$ cat src/rtl/ped_pkg.sv
// Shared definitions for the pedestrian crossing request path: request FSM
// state encodings, counter widths and default timing constants. Also imported
// by the traffic-light controller so both ends agree on the encoding.
package ped_pkg;

    localparam int STATE_SIZE = 2;

    typedef logic [STATE_SIZE-1:0] ped_state_t;

    localparam ped_state_t IDLE    = 2'd0;
    localparam ped_state_t PENDING = 2'd1;
    localparam ped_state_t LOCKOUT = 2'd2;

    localparam int DEFAULT_TIMER_SCALE     = 16000000;
    localparam int DEFAULT_DEBOUNCE_CYCLES = 320000;
    localparam int DEFAULT_LOCKOUT_SECONDS = 5;

    localparam int DEBOUNCE_CNT_WIDTH  = 20;
    localparam int LOCKOUT_TIMER_WIDTH = 30;
    localparam int BLINK_CNT_WIDTH     = 24;

    // True when the full lockout length (seconds * cycles per second) is
    // non-zero and its reload value fits the lockout timer.
    function automatic bit lockout_fits(input longint secs, input longint scale);
        longint total;
        total = secs * scale;
        return (total >= 64'sd1) && (total < (64'sd1 <<< LOCKOUT_TIMER_WIDTH));
    endfunction

endpackage

$ cat src/rtl/ped_button_request_if.sv
// Request/acknowledge handshake between the pedestrian button front end and
// the traffic-light controller. The controller side is the master (it issues
// the acknowledge); the button front end is the slave (it raises requests).
interface ped_button_request_if;

    logic ped_req;
    logic ped_ack;

    modport master (
        input  ped_req,
        output ped_ack
    );

    modport slave (
        output ped_req,
        input  ped_ack
    );

endinterface

$ cat src/rtl/ped_debounce.sv
// Button input conditioning: two-flop synchroniser for the asynchronous,
// active-low button, a stable-level debouncer and a one-cycle press strobe
// generated only on the debounced released->pressed transition.
module ped_debounce
    import ped_pkg::*;
#(
    parameter int DEBOUNCE_CYCLES = DEFAULT_DEBOUNCE_CYCLES
) (
    input  logic clk,
    input  logic rst,
    input  logic button_raw,
    output logic press
);

    localparam logic [DEBOUNCE_CNT_WIDTH-1:0] CNT_LAST =
        DEBOUNCE_CNT_WIDTH'(DEBOUNCE_CYCLES - 1);

    generate
        if (DEBOUNCE_CYCLES < 1 || DEBOUNCE_CYCLES > (1 << DEBOUNCE_CNT_WIDTH)) begin : g_bad_debounce
            $error("ped_debounce: DEBOUNCE_CYCLES out of range for the debounce counter");
        end
    endgenerate

    logic                          sync1_reg;
    logic                          sync2_reg;
    logic                          level_reg;
    logic [DEBOUNCE_CNT_WIDTH-1:0] cnt_reg;
    logic                          press_reg;

    // Synchronise, then accept a new level only after it has differed from the
    // debounced level for DEBOUNCE_CYCLES consecutive clocks; a glitch back to
    // the old level restarts the count.
    always_ff @(posedge clk) begin
        if (rst) begin
            sync1_reg <= 1'b1;
            sync2_reg <= 1'b1;
            level_reg <= 1'b1;
            cnt_reg   <= '0;
            press_reg <= 1'b0;
        end else begin
            sync1_reg <= button_raw;
            sync2_reg <= sync1_reg;
            press_reg <= 1'b0;
            if (sync2_reg == level_reg) begin
                cnt_reg <= '0;
            end else if (cnt_reg == CNT_LAST) begin
                level_reg <= sync2_reg;
                cnt_reg   <= '0;
                press_reg <= ~sync2_reg;
            end else begin
                cnt_reg <= cnt_reg + 1'b1;
            end
        end
    end

    assign press = press_reg;

endmodule

$ cat src/rtl/ped_button_request.sv
// Pedestrian push-button front end: debounced press -> latched crossing request
// held toward the controller until acknowledged, followed by a lockout period
// in which presses are discarded. Drives the WAIT lamp.
// Optional feature macro: PED_WAIT_BLINK_EN (WAIT lamp blinks at 1 Hz while a
// request is pending instead of being steadily lit).
module ped_button_request
    import ped_pkg::*;
#(
    parameter int TIMER_SCALE     = DEFAULT_TIMER_SCALE,
    parameter int DEBOUNCE_CYCLES = DEFAULT_DEBOUNCE_CYCLES,
    parameter int LOCKOUT_SECONDS = DEFAULT_LOCKOUT_SECONDS
) (
    input  logic                  pin3_clk_16mhz,
    input  logic                  rst,
    input  logic                  pin9_button,
    ped_button_request_if.slave   ped_bus,
    output logic                  pin10_wait_led
);

    localparam longint LOCKOUT_TOTAL = longint'(LOCKOUT_SECONDS) * longint'(TIMER_SCALE);
    localparam logic [LOCKOUT_TIMER_WIDTH-1:0] LOCKOUT_LOAD =
        LOCKOUT_TIMER_WIDTH'(LOCKOUT_TOTAL - 1);

    generate
        if (!lockout_fits(longint'(LOCKOUT_SECONDS), longint'(TIMER_SCALE))) begin : g_bad_lockout
            $error("ped_button_request: LOCKOUT_SECONDS*TIMER_SCALE must be 1..2^30-1");
        end
        if (TIMER_SCALE < 2 || (TIMER_SCALE / 2) > (1 << BLINK_CNT_WIDTH)) begin : g_bad_scale
            $error("ped_button_request: TIMER_SCALE/2 must fit the blink counter");
        end
    endgenerate

    logic press;

    ped_debounce #(
        .DEBOUNCE_CYCLES(DEBOUNCE_CYCLES)
    ) u_debounce (
        .clk        (pin3_clk_16mhz),
        .rst        (rst),
        .button_raw (pin9_button),
        .press      (press)
    );

    ped_state_t                     state_reg;
    ped_state_t                     state_next;
    logic [LOCKOUT_TIMER_WIDTH-1:0] timer_reg;
    logic [LOCKOUT_TIMER_WIDTH-1:0] timer_next;
    logic                           req_reg;

    // Request FSM: acknowledge wins over a coincident press while pending;
    // a press wins over a stray acknowledge while idle (ack is ignored there).
    always_comb begin
        state_next = state_reg;
        timer_next = timer_reg;
        case (state_reg)
            IDLE: begin
                if (press) begin
                    state_next = PENDING;
                end
            end
            PENDING: begin
                if (ped_bus.ped_ack) begin
                    state_next = LOCKOUT;
                    timer_next = LOCKOUT_LOAD;
                end
            end
            LOCKOUT: begin
                if (timer_reg == '0) begin
                    state_next = IDLE;
                end else begin
                    timer_next = timer_reg - 1'b1;
                end
            end
            default: begin
                state_next = IDLE;
                timer_next = '0;
            end
        endcase
    end

    // State, lockout timer and the registered request output.
    always_ff @(posedge pin3_clk_16mhz) begin
        if (rst) begin
            state_reg <= IDLE;
            timer_reg <= '0;
            req_reg   <= 1'b0;
        end else begin
            state_reg <= state_next;
            timer_reg <= timer_next;
            req_reg   <= (state_next == PENDING);
        end
    end

    assign ped_bus.ped_req = req_reg;

`ifdef PED_WAIT_BLINK_EN
    localparam logic [BLINK_CNT_WIDTH-1:0] BLINK_LAST = BLINK_CNT_WIDTH'(TIMER_SCALE / 2 - 1);

    logic [BLINK_CNT_WIDTH-1:0] blink_cnt_reg;
    logic                       led_reg;

    // WAIT lamp blink: lit on the first pending cycle, toggles every half
    // second while pending, dark as soon as the request is dropped.
    always_ff @(posedge pin3_clk_16mhz) begin
        if (rst) begin
            blink_cnt_reg <= '0;
            led_reg       <= 1'b0;
        end else if (state_next == PENDING) begin
            if (state_reg != PENDING) begin
                blink_cnt_reg <= '0;
                led_reg       <= 1'b1;
            end else if (blink_cnt_reg == BLINK_LAST) begin
                blink_cnt_reg <= '0;
                led_reg       <= ~led_reg;
            end else begin
                blink_cnt_reg <= blink_cnt_reg + 1'b1;
            end
        end else begin
            blink_cnt_reg <= '0;
            led_reg       <= 1'b0;
        end
    end

    assign pin10_wait_led = led_reg;
`else
    // Steady WAIT lamp: lit exactly while the request is pending.
    assign pin10_wait_led = req_reg;
`endif

endmodule

$ cat src/flat_wrapper.sv
// flat-port wrapper written by rule: the top's interface ports become plain ports
module ped_button_request_flat import ped_pkg::*;
#(
    parameter int TIMER_SCALE     = DEFAULT_TIMER_SCALE,
    parameter int DEBOUNCE_CYCLES = DEFAULT_DEBOUNCE_CYCLES,
    parameter int LOCKOUT_SECONDS = DEFAULT_LOCKOUT_SECONDS
)
  (pin3_clk_16mhz, rst, pin9_button, pin10_wait_led, ped_bus_ped_req, ped_bus_ped_ack);
  ped_button_request_if ped_bus_i ();
  input  logic pin3_clk_16mhz;
  input  logic rst;
  input  logic pin9_button;
  output logic pin10_wait_led;
  output wire logic [$bits(ped_bus_i.ped_req)-1:0] ped_bus_ped_req;
  input wire logic [$bits(ped_bus_i.ped_ack)-1:0] ped_bus_ped_ack;
  assign ped_bus_ped_req = ped_bus_i.ped_req;
  assign ped_bus_i.ped_ack = ped_bus_ped_ack;
  ped_button_request #(.TIMER_SCALE(TIMER_SCALE), .DEBOUNCE_CYCLES(DEBOUNCE_CYCLES), .LOCKOUT_SECONDS(LOCKOUT_SECONDS)) u_core (.pin3_clk_16mhz(pin3_clk_16mhz), .rst(rst), .pin9_button(pin9_button), .ped_bus(ped_bus_i), .pin10_wait_led(pin10_wait_led));
endmodule
$ cat config.mk
export PLATFORM = asap7
export DESIGN_NAME = ped_button_request_flat
export DESIGN_NICKNAME = d
export VERILOG_FILES = /design/src/rtl/ped_pkg.sv /design/src/rtl/ped_button_request_if.sv /design/src/rtl/ped_debounce.sv /design/src/rtl/ped_button_request.sv /design/src/flat_wrapper.sv
export SDC_FILE = /design/constraint.sdc
export NUM_CORES = 1
export LEC_CHECK = 0
export ABC_AREA = 1
export ABC_CLOCK_PERIOD_IN_PS = 209
export BUFFER_PORTS_ARGS = -buffer_cell BUFx2_ASAP7_75t_R
export CAP_MARGIN = 20
export CELL_PAD_IN_SITES_DETAIL_PLACEMENT = 1
export CELL_PAD_IN_SITES_GLOBAL_PLACEMENT = 2
export CORE_MARGIN = 3
export CORE_UTILIZATION = 37
export CORNER = BC
export DETAILED_ROUTE_END_ITERATION = 10
export PLACE_DENSITY = 0.9
export SYNTH_ARGS = -nofsm -noshare
export SYNTH_HDL_FRONTEND = slang
export SYNTH_HIERARCHICAL = 1
export SYNTH_MINIMUM_KEEP_SIZE = 0
export SYNTH_SLANG_ARGS = --single-unit
$ cat constraint.sdc
# times in ps, capacitances in fF
create_clock -name pin3_clk_16mhz -period 209 [get_ports pin3_clk_16mhz]
set_input_delay 20.9 -clock pin3_clk_16mhz [delete_from_list [all_inputs] [get_ports pin3_clk_16mhz]]
set_output_delay 20.9 -clock pin3_clk_16mhz [all_outputs]
set_load 2 [all_outputs]
# Word level (Yosys, flattened, before mapping)
# Index checks and enable logic that the tools add are counted.
# word_totals
output_inout_bits,2
register_bits,57
# op_classes
reduce_logical,6
addsub,2
n_bitwise,4
eq_ne,7
mux,7
# ops
operator,count
30-bit case mux with 3 select lines,1
30-bit 2-to-1 mux,2
30-bit logical NOT,1
30-bit by 1-bit subtractor with 30-bit output (second input constant),1
20-bit by 1-bit adder with 20-bit output (second input constant),1
20-bit by 19-bit equality test with 1-bit output (second input constant),1
2-bit 2-to-1 mux,3
2-bit case mux with 3 select lines,1
3-bit OR reduction,2
2-bit by 1-bit equality test with 1-bit output (second input constant),2
2-bit inequality test (second input constant),2
1-bit NOT,4
3-bit AND reduction,1
2-bit equality test (second input constant),1
2-bit logical NOT,1
2-bit AND reduction,1
1-bit equality test,1

# Logic depth before layout (Yosys ltp)
# Gate-level depths: netlist of the first run.
# logic_depth
ltp_word,4
depth_mapped,11
mapped_depth_nobuf,10

# By module
# The synthesis of the first run kept the hierarchy.
# by_module_without_submodules
module,cells_per_inst,instances,area_each_um2
ped_button_request,324,1,36.406
ped_debounce,166,1,20.645

# Least setup slack after synthesis of the first run
# No wires, ideal clock.
# synth_path
path_kind,flip-flop to flip-flop
start,reg u_core.timer_reg[0]
end,reg u_core.timer_reg[25]
path_stages_with_launch,12
required_ps,197.4
slack_ps,-13.0
t_arrival_ps,210.4
cell_sequence,DFFHQNx1 NAND2x2 NOR2x2 NAND2x2 NOR2x2 NAND2x1 NOR2x1 AOI21x1 INVx3 BUFx6f NAND2x1 AOI21x1
# synth_between
elab_chain_cells,3
word_cells_on_any_way,6
cone_classes,add/sub: 1; eq/ne: 1; mux: 2; reduce/logical: 2
# synth_rtl
element,line_no,source
from (decl),ped_button_request.sv:46,logic [LOCKOUT_TIMER_WIDTH-1:0] timer_reg;
from (signal assigned),ped_button_request.sv:89,timer_reg <= timer_next;
30-bit by 1-bit subtractor with 30-bit output or 30-bit logical NOT (tied branches),"ped_button_request.sv:71, ped_button_request.sv:68",
30-bit 2-to-1 mux or 2-bit inequality test (tied branches),--,
30-bit case mux with 3 select lines or 3-bit AND reduction (tied branches),--,
# Several ways; a longest one is shown, not always the timed one. The select of a mux whose other input is x is not followed.
# A chain may end at the register's enable or synchronous reset.

# Worst setup path after layout of the first run
# layout_path
start,reg u_core.timer_reg[16]
end,reg u_core.timer_reg[19]
# The elaborated chain is that of the path after synthesis.

==> summary.txt, run 1 <==
Status
  • Status: finished, violations left
  • Failing checks: setup timing

STA
  • Worst Tran Pin Value: 76.1 ps
  • Rel. slew slack: 0.762
  • Pins Over Slew Limit: 0
  • RSZ-0062 raised after global routing: yes
  • Final Skew: 4.42 ps
  • Final Cycle Share: 1.03
  • Fmax: 4630 MHz
  • Min setup slack post-route: -7.04 ps
  • Final hold vios: 0
  • Tmin final: 216 ps
  • # setup viols final: 22

Die
  • Full die area: 339 um2
  • Core area: 150 um2
  • Row count: 45
  • Initial Util: 0.380
  • Die width: 18.4 um
  • DIE HEIGHT: 18.4 um
  • I/O Pins: 6

Clock network
  • Reg clk slew, reported paths: 23 ps
  • Max clock buf depth: 2
  • Root buf cell: BUFx4
  • CTS Buf Count: 5
  • Clock latency at the later pin of the worst-skew pair: 48 ps
  • H-tree depth: 2
  • Clock sinks: 56
  • CTS tree: done

Worst setup path
  • Critical path launch point: u_core/timer_reg[16]
  • Cell family with most CP delay: simple AND/OR/NAND/NOR gates
  • CP Launch Type: flop
  • Buffers & Inverters on Critical Path: 3
  • FF-to-FF End: u_core/timer_reg[19]
  • Critical-path maximum fanout: 7
  • CP arrival: 251 ps
  • Levels on crit path: 12
  • Critical-path cell list: NAND2x1, NOR2x1, NAND2x1, NOR2x1, NAND2x2, NOR2x1, AOI21x1, BUFx3, BUFx12f, BUFx12f, NAND2x1, AOI21x1
  • Crit path to: u_core/timer_reg[19]
  • Cells on worst reg2reg path: 12
  • Reg2reg setup slack: -7 ps
  • Worst Path Required: 244 ps
  • CP max stage delay: 44 ps
  • Worst flop-to-flop path startpoint: u_core/timer_reg[16]
  • Path type of the worst setup path: reg2reg
  • Crit end category: flop
  • Critical path's slowest cell: DFFHQNx1

Routing
  • WL M2: 470 um
  • Detailed-route DRC error count: 0
  • Avg WL per Cell: 1.76 um
  • Number of DRC markers in iteration 0: 35
  • TritonRoute pass-1 iters: 3
  • Total Wirelength: 1170 um
  • M4 WL: 56 um
  • Via count: 3978
  • Vias/cell: 5.96
  • M3 routed WL: 632 um
  • Antenna-violating nets left: 0

Synth
  • Gate Count Post-Synth: 490
  • Yosys warnings: 34
  • Flops & latches, synth: 56
  • Post-Syn Nets: 494
  • Post-synthesis cell type count: 26
  • Mean post-synth cell area: 0.116 um2
  • Mapped cell area: 57.1 um2
  • Post-synthesis sequential area ratio: 0.286

GRT
  • Largest net degree at the start of global routing: 28
  • GRT overflow: 0
  • Global-route wire length before repair: 1860 um
  • Tot GR Track Use: 0.0409
  • Vias in the first global route: 4114

Placed design
  • Inst Count DP: 637
  • GPL Wtd Cong: 0.524
  • Pre-CTS setup slack: -3.01 ps
  • Buffers on Ports: 5
  • DP Wirelength: 869 um

Pwr
  • Total power: 704 uW
  • Cell Pwr Density: 10200 nW/um2
  • Worst VDD drop: 0.00431 V
  • P_leak: 0.0518 uW

Layout
  • Max reg flops: 30
  • Antenna Cells: 0
  • Layout net count: 580
  • Non-Filler Instances: 667
  • Layout area overhead: 21.0%
  • Fraction of layout cells with a size suffix above 1: 0.308
  • Filler Cells Inserted: 1021

Hold path
  • Worst hold path type: in2reg

Job
  • Max-cap violations: 0
[cells in the final DEF, fill, tap and decap left out, drive strengths merged]
cell type    n
AND3         2
OA211        1
XOR2        17
AND2        18
INV         64
OA21         7
OAI21       18
AO21        34
NAND3        9
NOR3         7
NOR2        95
DFFHQN      56
BUF         99
NAND2      100
AOI21       40
OR2          5
AO22         1
OR4          1
XNOR2        3
[final cells by class]
cell class	count	area, um2	area share
Timing Repair Buffer	91	8.82	0.128
Inverter	64	2.87	0.0416
Clock buffer	8	1.14	0.0165
Tap cell	90	2.62	0.0380
Multi-Input combinational cell	358	37.2	0.539
Sequential cell	56	16.4	0.237
[metrics by stage]
| stage | cell area (um2) | hold WS (ps) | setup TNS, ps | util |
|---|---|---|---|---|
| finish | 69.0 | 4.06 | -77.9 | 0.459 |
| global route | 69.0 | 4.01 | -251 | 0.459 |
| CTS | 66.5 | 2.01 | -1.91 | 0.443 |
| detailed placement | 64.9 | 31.1 | -4.64 | 0.432 |
| global placement | 64.9 | 30.9 | -0.102 | 0.432 |
| floorplan | 57.2 | 25.4 | -80.6 | - |
[worst register-to-register path: cells and delay by family, from the launching register on]
kind	cells	stage delay, ps
simple gates	7	91
flops	1	44
compound gates	2	22
buf+inv	3	49
[layer usage]
metal / vias to the layer above / GRT usage / share of wire
M1: 1688 / - / -
M2: 2198 / 0.0854 / 0.40
M3: 81 / 0.0914 / 0.54
M4: 11 / 0.0114 / 0.048
M5: 0 / 0.00735 / 0.010
M6: 0 / 0 / 0
M7: - / 0 / 0
[what timing repair did]
action                                 CTS  global route
hold buffers                             4             0
setup buffers                            1            16
pin swaps                                3            20
gates resized for setup                  1            18
gates cloned                             0             1
endpoints found under the hold margin    4             0
setup endpoints to repair                6            24
[power breakdown]
group | internal, uW | switching [uW] | leakage, uW | total (uW)
combinational | 9.02 | 14.1 | 0.0416 | 23.2
clock | 139 | 140 | 0.000968 | 279
sequential | 401 | 0.651 | 0.00923 | 402
total | 549 | 155 | 0.0518 | 704
[Yosys cell counts, drive strengths merged]
master,number,share of area
AND3,2,0.0031
XOR2,17,0.048
DFFHQN,56,0.29
OA211,1,0.0020
AOI21,40,0.082
NAND2,100,0.16
AND2,18,0.028
AO21,34,0.052
BUF,12,0.021
OA21,7,0.013
XNOR2,3,0.0084
INV,64,0.050
OR2,5,0.0077
NOR2,95,0.15
NOR3,7,0.020
OAI21,18,0.037
AO22,1,0.0023
OR4,1,0.0018
NAND3,9,0.025
[how the worst min path moves through the flow]
stage	slack, ps	start	cells after the start	endpoint
3_5_place_dp	31	u_core/u_debounce/sync1_reg	1	u_core/u_debounce/sync2_reg
2_1_floorplan	25	pin9_button	1	u_core/u_debounce/sync1_reg
6_report	4	rst	4	u_core/u_debounce/sync2_reg
4_1_cts	2	rst	4	u_core/u_debounce/sync2_reg
3_3_place_gp	31	u_core/u_debounce/sync1_reg	1	u_core/u_debounce/sync2_reg
5_1_grt	4	rst	4	u_core/u_debounce/sync2_reg
[cells by family after synthesis]
| family | count (synthesis) | synth area share |
|---|---|---|
| AND/OR/NAND/NOR | 237 | 0.399 |
| AO/OA/AOI/OAI | 101 | 0.188 |
| buffers and inverters | 76 | 0.0705 |
| flip-flops | 56 | 0.286 |
| XOR/XNOR | 20 | 0.0562 |
Note: power is estimated with default switching activity, not from simulation.
==> run 2, diff against run 1 <==
--- a/config.mk
+++ b/config.mk
@@ -5,19 +5,19 @@
 export SDC_FILE = /design/constraint.sdc
 export NUM_CORES = 1
 export LEC_CHECK = 0
-export ABC_AREA = 1
-export ABC_CLOCK_PERIOD_IN_PS = 209
+export ABC_CLOCK_PERIOD_IN_PS = 190
 export BUFFER_PORTS_ARGS = -buffer_cell BUFx2_ASAP7_75t_R
 export CAP_MARGIN = 20
 export CELL_PAD_IN_SITES_DETAIL_PLACEMENT = 1
 export CELL_PAD_IN_SITES_GLOBAL_PLACEMENT = 2
 export CORE_MARGIN = 3
-export CORE_UTILIZATION = 37
+export CORE_UTILIZATION = 39
 export CORNER = BC
 export DETAILED_ROUTE_END_ITERATION = 10
-export PLACE_DENSITY = 0.9
+export PLACE_DENSITY = 0.91
 export SYNTH_ARGS = -nofsm -noshare
 export SYNTH_HDL_FRONTEND = slang
 export SYNTH_HIERARCHICAL = 1
 export SYNTH_MINIMUM_KEEP_SIZE = 0
 export SYNTH_SLANG_ARGS = --single-unit
+export TNS_END_PERCENT = 30
==> constraint.sdc (replaced) <==
# times in ps, capacitances in fF
create_clock -name pin3_clk_16mhz -period 190 [get_ports pin3_clk_16mhz]
set_input_delay 19 -clock pin3_clk_16mhz [delete_from_list [all_inputs] [get_ports pin3_clk_16mhz]]
set_output_delay 19 -clock pin3_clk_16mhz [all_outputs]
set_load 2 [all_outputs]
==> summary.txt, run 2 <==
Status
  • Status: finished, violations left
  • Failing checks: setup timing

Clock network
  • Reg clk slew, reported paths: 25 ps
  • Clock latency at the later pin of the worst-skew pair: 47 ps
  • H-tree depth: 2
  • CTS Buf Count: 5
  • Root buf cell: BUFx4
  • Max clock buf depth: 2
  • CTS tree: done
  • Clock sinks: 56

Routing
  • TritonRoute pass-1 iters: 4
  • Antenna-violating nets left: 0
  • Avg WL per Cell: 2.20 um
  • Number of DRC markers in iteration 0: 104
  • Vias/cell: 7.36
  • Total Wirelength: 1190 um
  • Via count: 3980
  • Detailed-route DRC error count: 0

Synth
  • Mean post-synth cell area: 0.132 um2
  • Post-Syn Nets: 382
  • Mapped cell area: 49.7 um2
  • Synth area leader: DFFHQNx1
  • Synth cell count leaders: DFFHQNx1 (56), AND3x1 (28), OR3x1 (26)
  • Synth top area share: 0.328
  • Yosys warnings: 34
  • Async SR Flop Fraction: 0
  • Post-synthesis cell type count: 41
  • Gate Count Post-Synth: 378
  • Most frequent cell after synthesis: DFFHQNx1
  • Synth area leaders: DFFHQNx1 (33%), AND3x1 (4.9%), AND4x1 (4.7%), OR3x1 (4.6%), NOR2x1 (3.9%)
  • Post-synthesis sequential area ratio: 0.328
  • Flops & latches, synth: 56
  • Main synth FF type: DFFHQNx1

STA
  • Fmax: 4870 MHz
  • RSZ-0062 raised after global routing: yes
  • Pins Over Slew Limit: 0
  • Min setup slack post-route: -15.2 ps
  • Worst Tran Pin Value: 61.4 ps
  • Final hold slack: 0.798 ps
  • Tmin final: 205 ps
  • Final Skew: 3.75 ps
  • Final Cycle Share: 1.08
  • Final setup TNS: -201 ps
  • Final hold vios: 0
  • # setup viols final: 24
  • Rel. slew slack: 0.808

Worst setup path
  • Cell family with most CP delay: simple AND/OR/NAND/NOR gates
  • Crit end category: flop
  • CP max stage delay: 44 ps
  • Critical path's slowest cell: DFFHQNx1
  • Buffers & Inverters on Critical Path: 2
  • Critical-path maximum fanout: 8
  • CP arrival: 244 ps
  • CP Launch Type: flop
  • Cell repeated most along the worst path: BUFx6f
  • Path type of the worst setup path: reg2reg
  • Worst Path Required: 229 ps
  • Critical-path cell list: AND5x1, AND3x4, BUFx6f, AND5x2, BUFx6f, OR3x1, OA211x2

Die
  • DIE HEIGHT: 17.3 um
  • Initial Util: 0.410
  • Row count: 40
  • I/O Pins: 6
  • Full die area: 299 um2
  • Die width: 17.3 um
  • Core area: 121 um2

Layout
  • Most frequent cells in the layout: BUFx3 (81), DFFHQNx1 (55), AND3x1 (26)
  • Non-Filler Instances: 541
  • Commonest non-fill, non-tap cell in the layout: BUFx3
  • Layout net count: 464
  • Fraction of layout cells with a size suffix above 1: 0.447
  • Layout area overhead: 22.3%
  • Max reg flops: 30
  • Antenna Cells: 0

Placed design
  • Buffers on Ports: 5
  • GPL Wtd Cong: 0.549
  • DP Wirelength: 845 um
  • Inst Count DP: 516
  • Pre-CTS setup slack: -20.8 ps

GRT
  • GRT overflow: 0
  • Largest net degree at the start of global routing: 20
  • Vias in the first global route: 3971
  • Tot GR Track Use: 0.0475
  • Global-route wire length before repair: 1910 um

Pwr
  • P_leak: 0.0495 uW
  • Worst VDD drop: 0.00690 V
  • Cell Pwr Density: 11500 nW/um2

Hold path
  • Worst hold path type: in2reg

Job
  • Max-cap violations: 0
run 2: kinds of logic after synthesis:
family	Yosys count	share of synthesized area
AO/OA/AOI/OAI	89	0.230
XOR/XNOR	8	0.0258
flip-flops	56	0.328
AND/OR/NAND/NOR	173	0.345
buffers and inverters	52	0.0704
run 2: area by class of cell:
class / count / area, um2
Inverter: 24 / 1.06
Clock inverter: 2 / 0.190
Tap cell: 80 / 2.33
Clock buffer: 6 / 0.583
Sequential cell: 56 / 16.3
Multi-Input combinational cell: 270 / 30.7
Timing Repair Buffer: 103 / 9.58
Fill cell: 825 / 60.5
run 2: tightest hold or removal path: stages:
cell     delay (ps)
BUFx2            10
BUFx2            14
INVx1            10
OAI21x1           6
run 2: repair_timing:
item,4_1_cts,5_1_grt
gates cloned,0,0
resized for setup,14,5
endpoints found under the hold margin,4,0
endpoints found under the setup margin,26,30
hold buffers,4,0
pin swaps,15,11
setup buffers,14,0
run 2: stage by stage:
stage                util  instance area (um2)  total power, uW
floorplan               -                 50.0              475
global placement    0.473                 57.4              480
detailed placement  0.473                 57.4              481
CTS                 0.500                 60.7              703
global route        0.502                 60.8              717
finish              0.502                 60.8              699
run 2: path summary, 6_finish.rpt:
check                         startpoint                           to  slack [ps]  depth (start not counted)
min                                  rst  u_core/u_debounce/level_reg         0.8                          4
max reg2reg          u_core/timer_reg[9]          u_core/timer_reg[0]         -15                          7
min reg2reg  u_core/u_debounce/sync1_reg  u_core/u_debounce/sync2_reg          34                          1
max                  u_core/timer_reg[9]          u_core/timer_reg[0]         -15                          7
run 2: metal layers:
layer,part of all wire,routed length [um],vias up,global-route usage
M1,-,-,1560,-
M4,0.072,86,18,0.0105
M5,0.020,24,0,0.0100
M6,0,0,0,0
M3,0.54,642,177,0.109
M2,0.37,439,2225,0.0970
M7,0,0,-,0
run 2: where the power goes:
group / switching (uW) / total (uW) / leakage [uW] / internal (uW)
clock: 156 / 235 / 0.000571 / 78.9
combinational: 12.4 / 21.9 / 0.0398 / 9.38
sequential: 0.682 / 442 / 0.00919 / 441
total: 169 / 699 / 0.0495 / 530
==> run 3, diff against run 2 <==
--- a/config.mk
+++ b/config.mk
@@ -5,16 +5,17 @@
 export SDC_FILE = /design/constraint.sdc
 export NUM_CORES = 1
 export LEC_CHECK = 0
-export ABC_CLOCK_PERIOD_IN_PS = 190
+export ABC_CLOCK_PERIOD_IN_PS = 200
 export BUFFER_PORTS_ARGS = -buffer_cell BUFx2_ASAP7_75t_R
 export CAP_MARGIN = 20
 export CELL_PAD_IN_SITES_DETAIL_PLACEMENT = 1
 export CELL_PAD_IN_SITES_GLOBAL_PLACEMENT = 2
 export CORE_MARGIN = 3
-export CORE_UTILIZATION = 39
+export CORE_UTILIZATION = 43
 export CORNER = BC
+export CTS_CLUSTER_DIAMETER = 20
 export DETAILED_ROUTE_END_ITERATION = 10
-export PLACE_DENSITY = 0.91
+export PLACE_DENSITY = 0.94
 export SYNTH_ARGS = -nofsm -noshare
 export SYNTH_HDL_FRONTEND = slang
 export SYNTH_HIERARCHICAL = 1
==> constraint.sdc (replaced) <==
# times in ps, capacitances in fF
create_clock -name pin3_clk_16mhz -period 200 [get_ports pin3_clk_16mhz]
set_input_delay 20 -clock pin3_clk_16mhz [delete_from_list [all_inputs] [get_ports pin3_clk_16mhz]]
set_output_delay 20 -clock pin3_clk_16mhz [all_outputs]
set_load 2 [all_outputs]
==> summary.txt, run 3 (synthesis results as in run 2) <==
Clock network
  • Reg clk slew, reported paths: 23 ps
  • Root buf cell: BUFx4
  • Clock latency at the later pin of the worst-skew pair: 46 ps
  • CTS Buf Count: 5
  • Clock sinks: 56
  • CTS tree: done
  • H-tree depth: 2
  • Max clock buf depth: 2

Layout
  • Non-Filler Instances: 525
  • Antenna Cells: 0
  • Fraction of layout cells with a size suffix above 1: 0.421
  • Util after Layout: 0.535
  • Final Cell Area: 58.7 um2
  • Most frequent cells in the layout: BUFx3 (78), DFFHQNx1 (56), AND3x1 (27)
  • Layout area overhead: 17.9%
  • Filler Cells Inserted: 760
  • Commonest non-fill, non-tap cell in the layout: BUFx3
  • Max reg flops: 30
  • Layout net count: 452

STA
  • Tmin final: 202 ps
  • Final Cycle Share: 1.01
  • Worst Tran Pin Value: 71.3 ps
  • RSZ-0062 raised after global routing: yes
  • Fmax: 4940 MHz
  • Rel. slew slack: 0.777
  • # setup viols final: 2
  • Final Skew: 3.01 ps
  • Final hold vios: 0
  • Final hold slack: 2.32 ps
  • Min setup slack post-route: -2.48 ps
  • Pins Over Slew Limit: 0

Routing
  • Number of DRC markers in iteration 0: 68
  • Via count: 3901
  • M3 routed WL: 608 um
  • Max layer used: M5
  • WL M2: 436 um
  • Total Wirelength: 1140 um
  • TritonRoute pass-1 iters: 4
  • Avg WL per Cell: 2.17 um
  • Vias/cell: 7.43
  • Detailed-route DRC error count: 0
  • M4 WL: 80 um
  • Antenna-violating nets left: 0

Placed design
  • Inst Count DP: 511
  • Pre-CTS setup slack: -2.80 ps
  • DP Wirelength: 854 um
  • Placed Area: 57.2 um2
  • Buffers on Ports: 5
  • GPL Wtd Cong: 0.562

Worst setup path
  • CP Launch Type: flop
  • Crit end category: flop
  • Cell family with most CP delay: simple AND/OR/NAND/NOR gates
  • Critical path's slowest cell: DFFHQNx1
  • CP arrival: 236 ps
  • Path type of the worst setup path: reg2reg
  • Worst Path Required: 234 ps
  • Critical-path cell list: AND5x1, AND3x4, NAND3x1, BUFx3, OA211x2, AOI221x1
  • CP max stage delay: 43 ps
  • Critical-path maximum fanout: 9
  • Buffers & Inverters on Critical Path: 1

Pwr
  • P_leak: 0.0460 uW
  • Cell Pwr Density: 11300 nW/um2
  • Worst VDD drop: 0.00575 V

Die
  • Row count: 38
  • Core area: 110 um2
  • Full die area: 281 um2
  • Initial Util: 0.453
  • Die width: 16.8 um
  • DIE HEIGHT: 16.8 um
  • I/O Pins: 6

GRT
  • Largest net degree at the start of global routing: 28
  • Global-route wire length before repair: 1810 um
  • GRT overflow: 0
  • Tot GR Track Use: 0.0475
  • Vias in the first global route: 3802

Status
  • Failing checks: setup timing
  • Status: finished, violations left

Hold path
  • Worst hold path type: in2reg

Job
  • Max-cap violations: 0
-- run 3: worst paths after layout --
path / startpoint / end / slack [ps] / cells past startpoint
max reg2reg: u_core/timer_reg[11] / u_core/timer_reg[9] / -2 / 6
max: u_core/timer_reg[11] / u_core/timer_reg[9] / -2 / 6
min: rst / u_core/u_debounce/sync2_reg / 2 / 4
min reg2reg: u_core/u_debounce/sync1_reg / u_core/u_debounce/sync2_reg / 32 / 1
-- run 3: layout make-up --
class	count	area (um2)	area share
Multi-Input combinational cell	270	30.2	0.515
Inverter	24	1.06	0.0181
Clock buffer	6	0.583	0.00994
Clock inverter	2	0.190	0.00323
Timing Repair Buffer	91	8.08	0.138
Sequential cell	56	16.3	0.278
Tap cell	76	2.22	0.0378
-- run 3: worst register-to-register path: cells and delay by family (launching register included) --
family	cells	stage delay, ps
compound gates	2	41
buf+inv	1	22
flops	1	43
simple gates	3	85
-- run 3: power breakdown --
part	internal (uW)	total, uW	leakage [uW]	switching (uW)
logic	8.19	20.0	0.0363	11.8
registers	419	420	0.00914	0.616
clock network	74.9	221	0.000571	146
total	502	661	0.0460	158
-- run 3: metrics by stage --
step                total power (uW)  TNS [ps]
floorplan                        452     -37.0
global placement                 456         0
detailed placement               456     -4.59
CTS                              663         0
global route                     676     -35.8
finish                           661     -2.87
-- run 3: layer usage --
layer  track usage  up-vias
M7               0        -
M6               0        0
M5         0.00938        0
M4          0.0117       17
M3           0.104      182
M2           0.102     2165
M1               -     1537
-- run 3: timing repair --
action,in CTS,in global routing
setup endpoints to repair,2,19
setup buffers,0,3
pin swaps,2,4
endpoints found under the hold margin,4,0
hold buffers,3,0
gates resized for setup,0,3
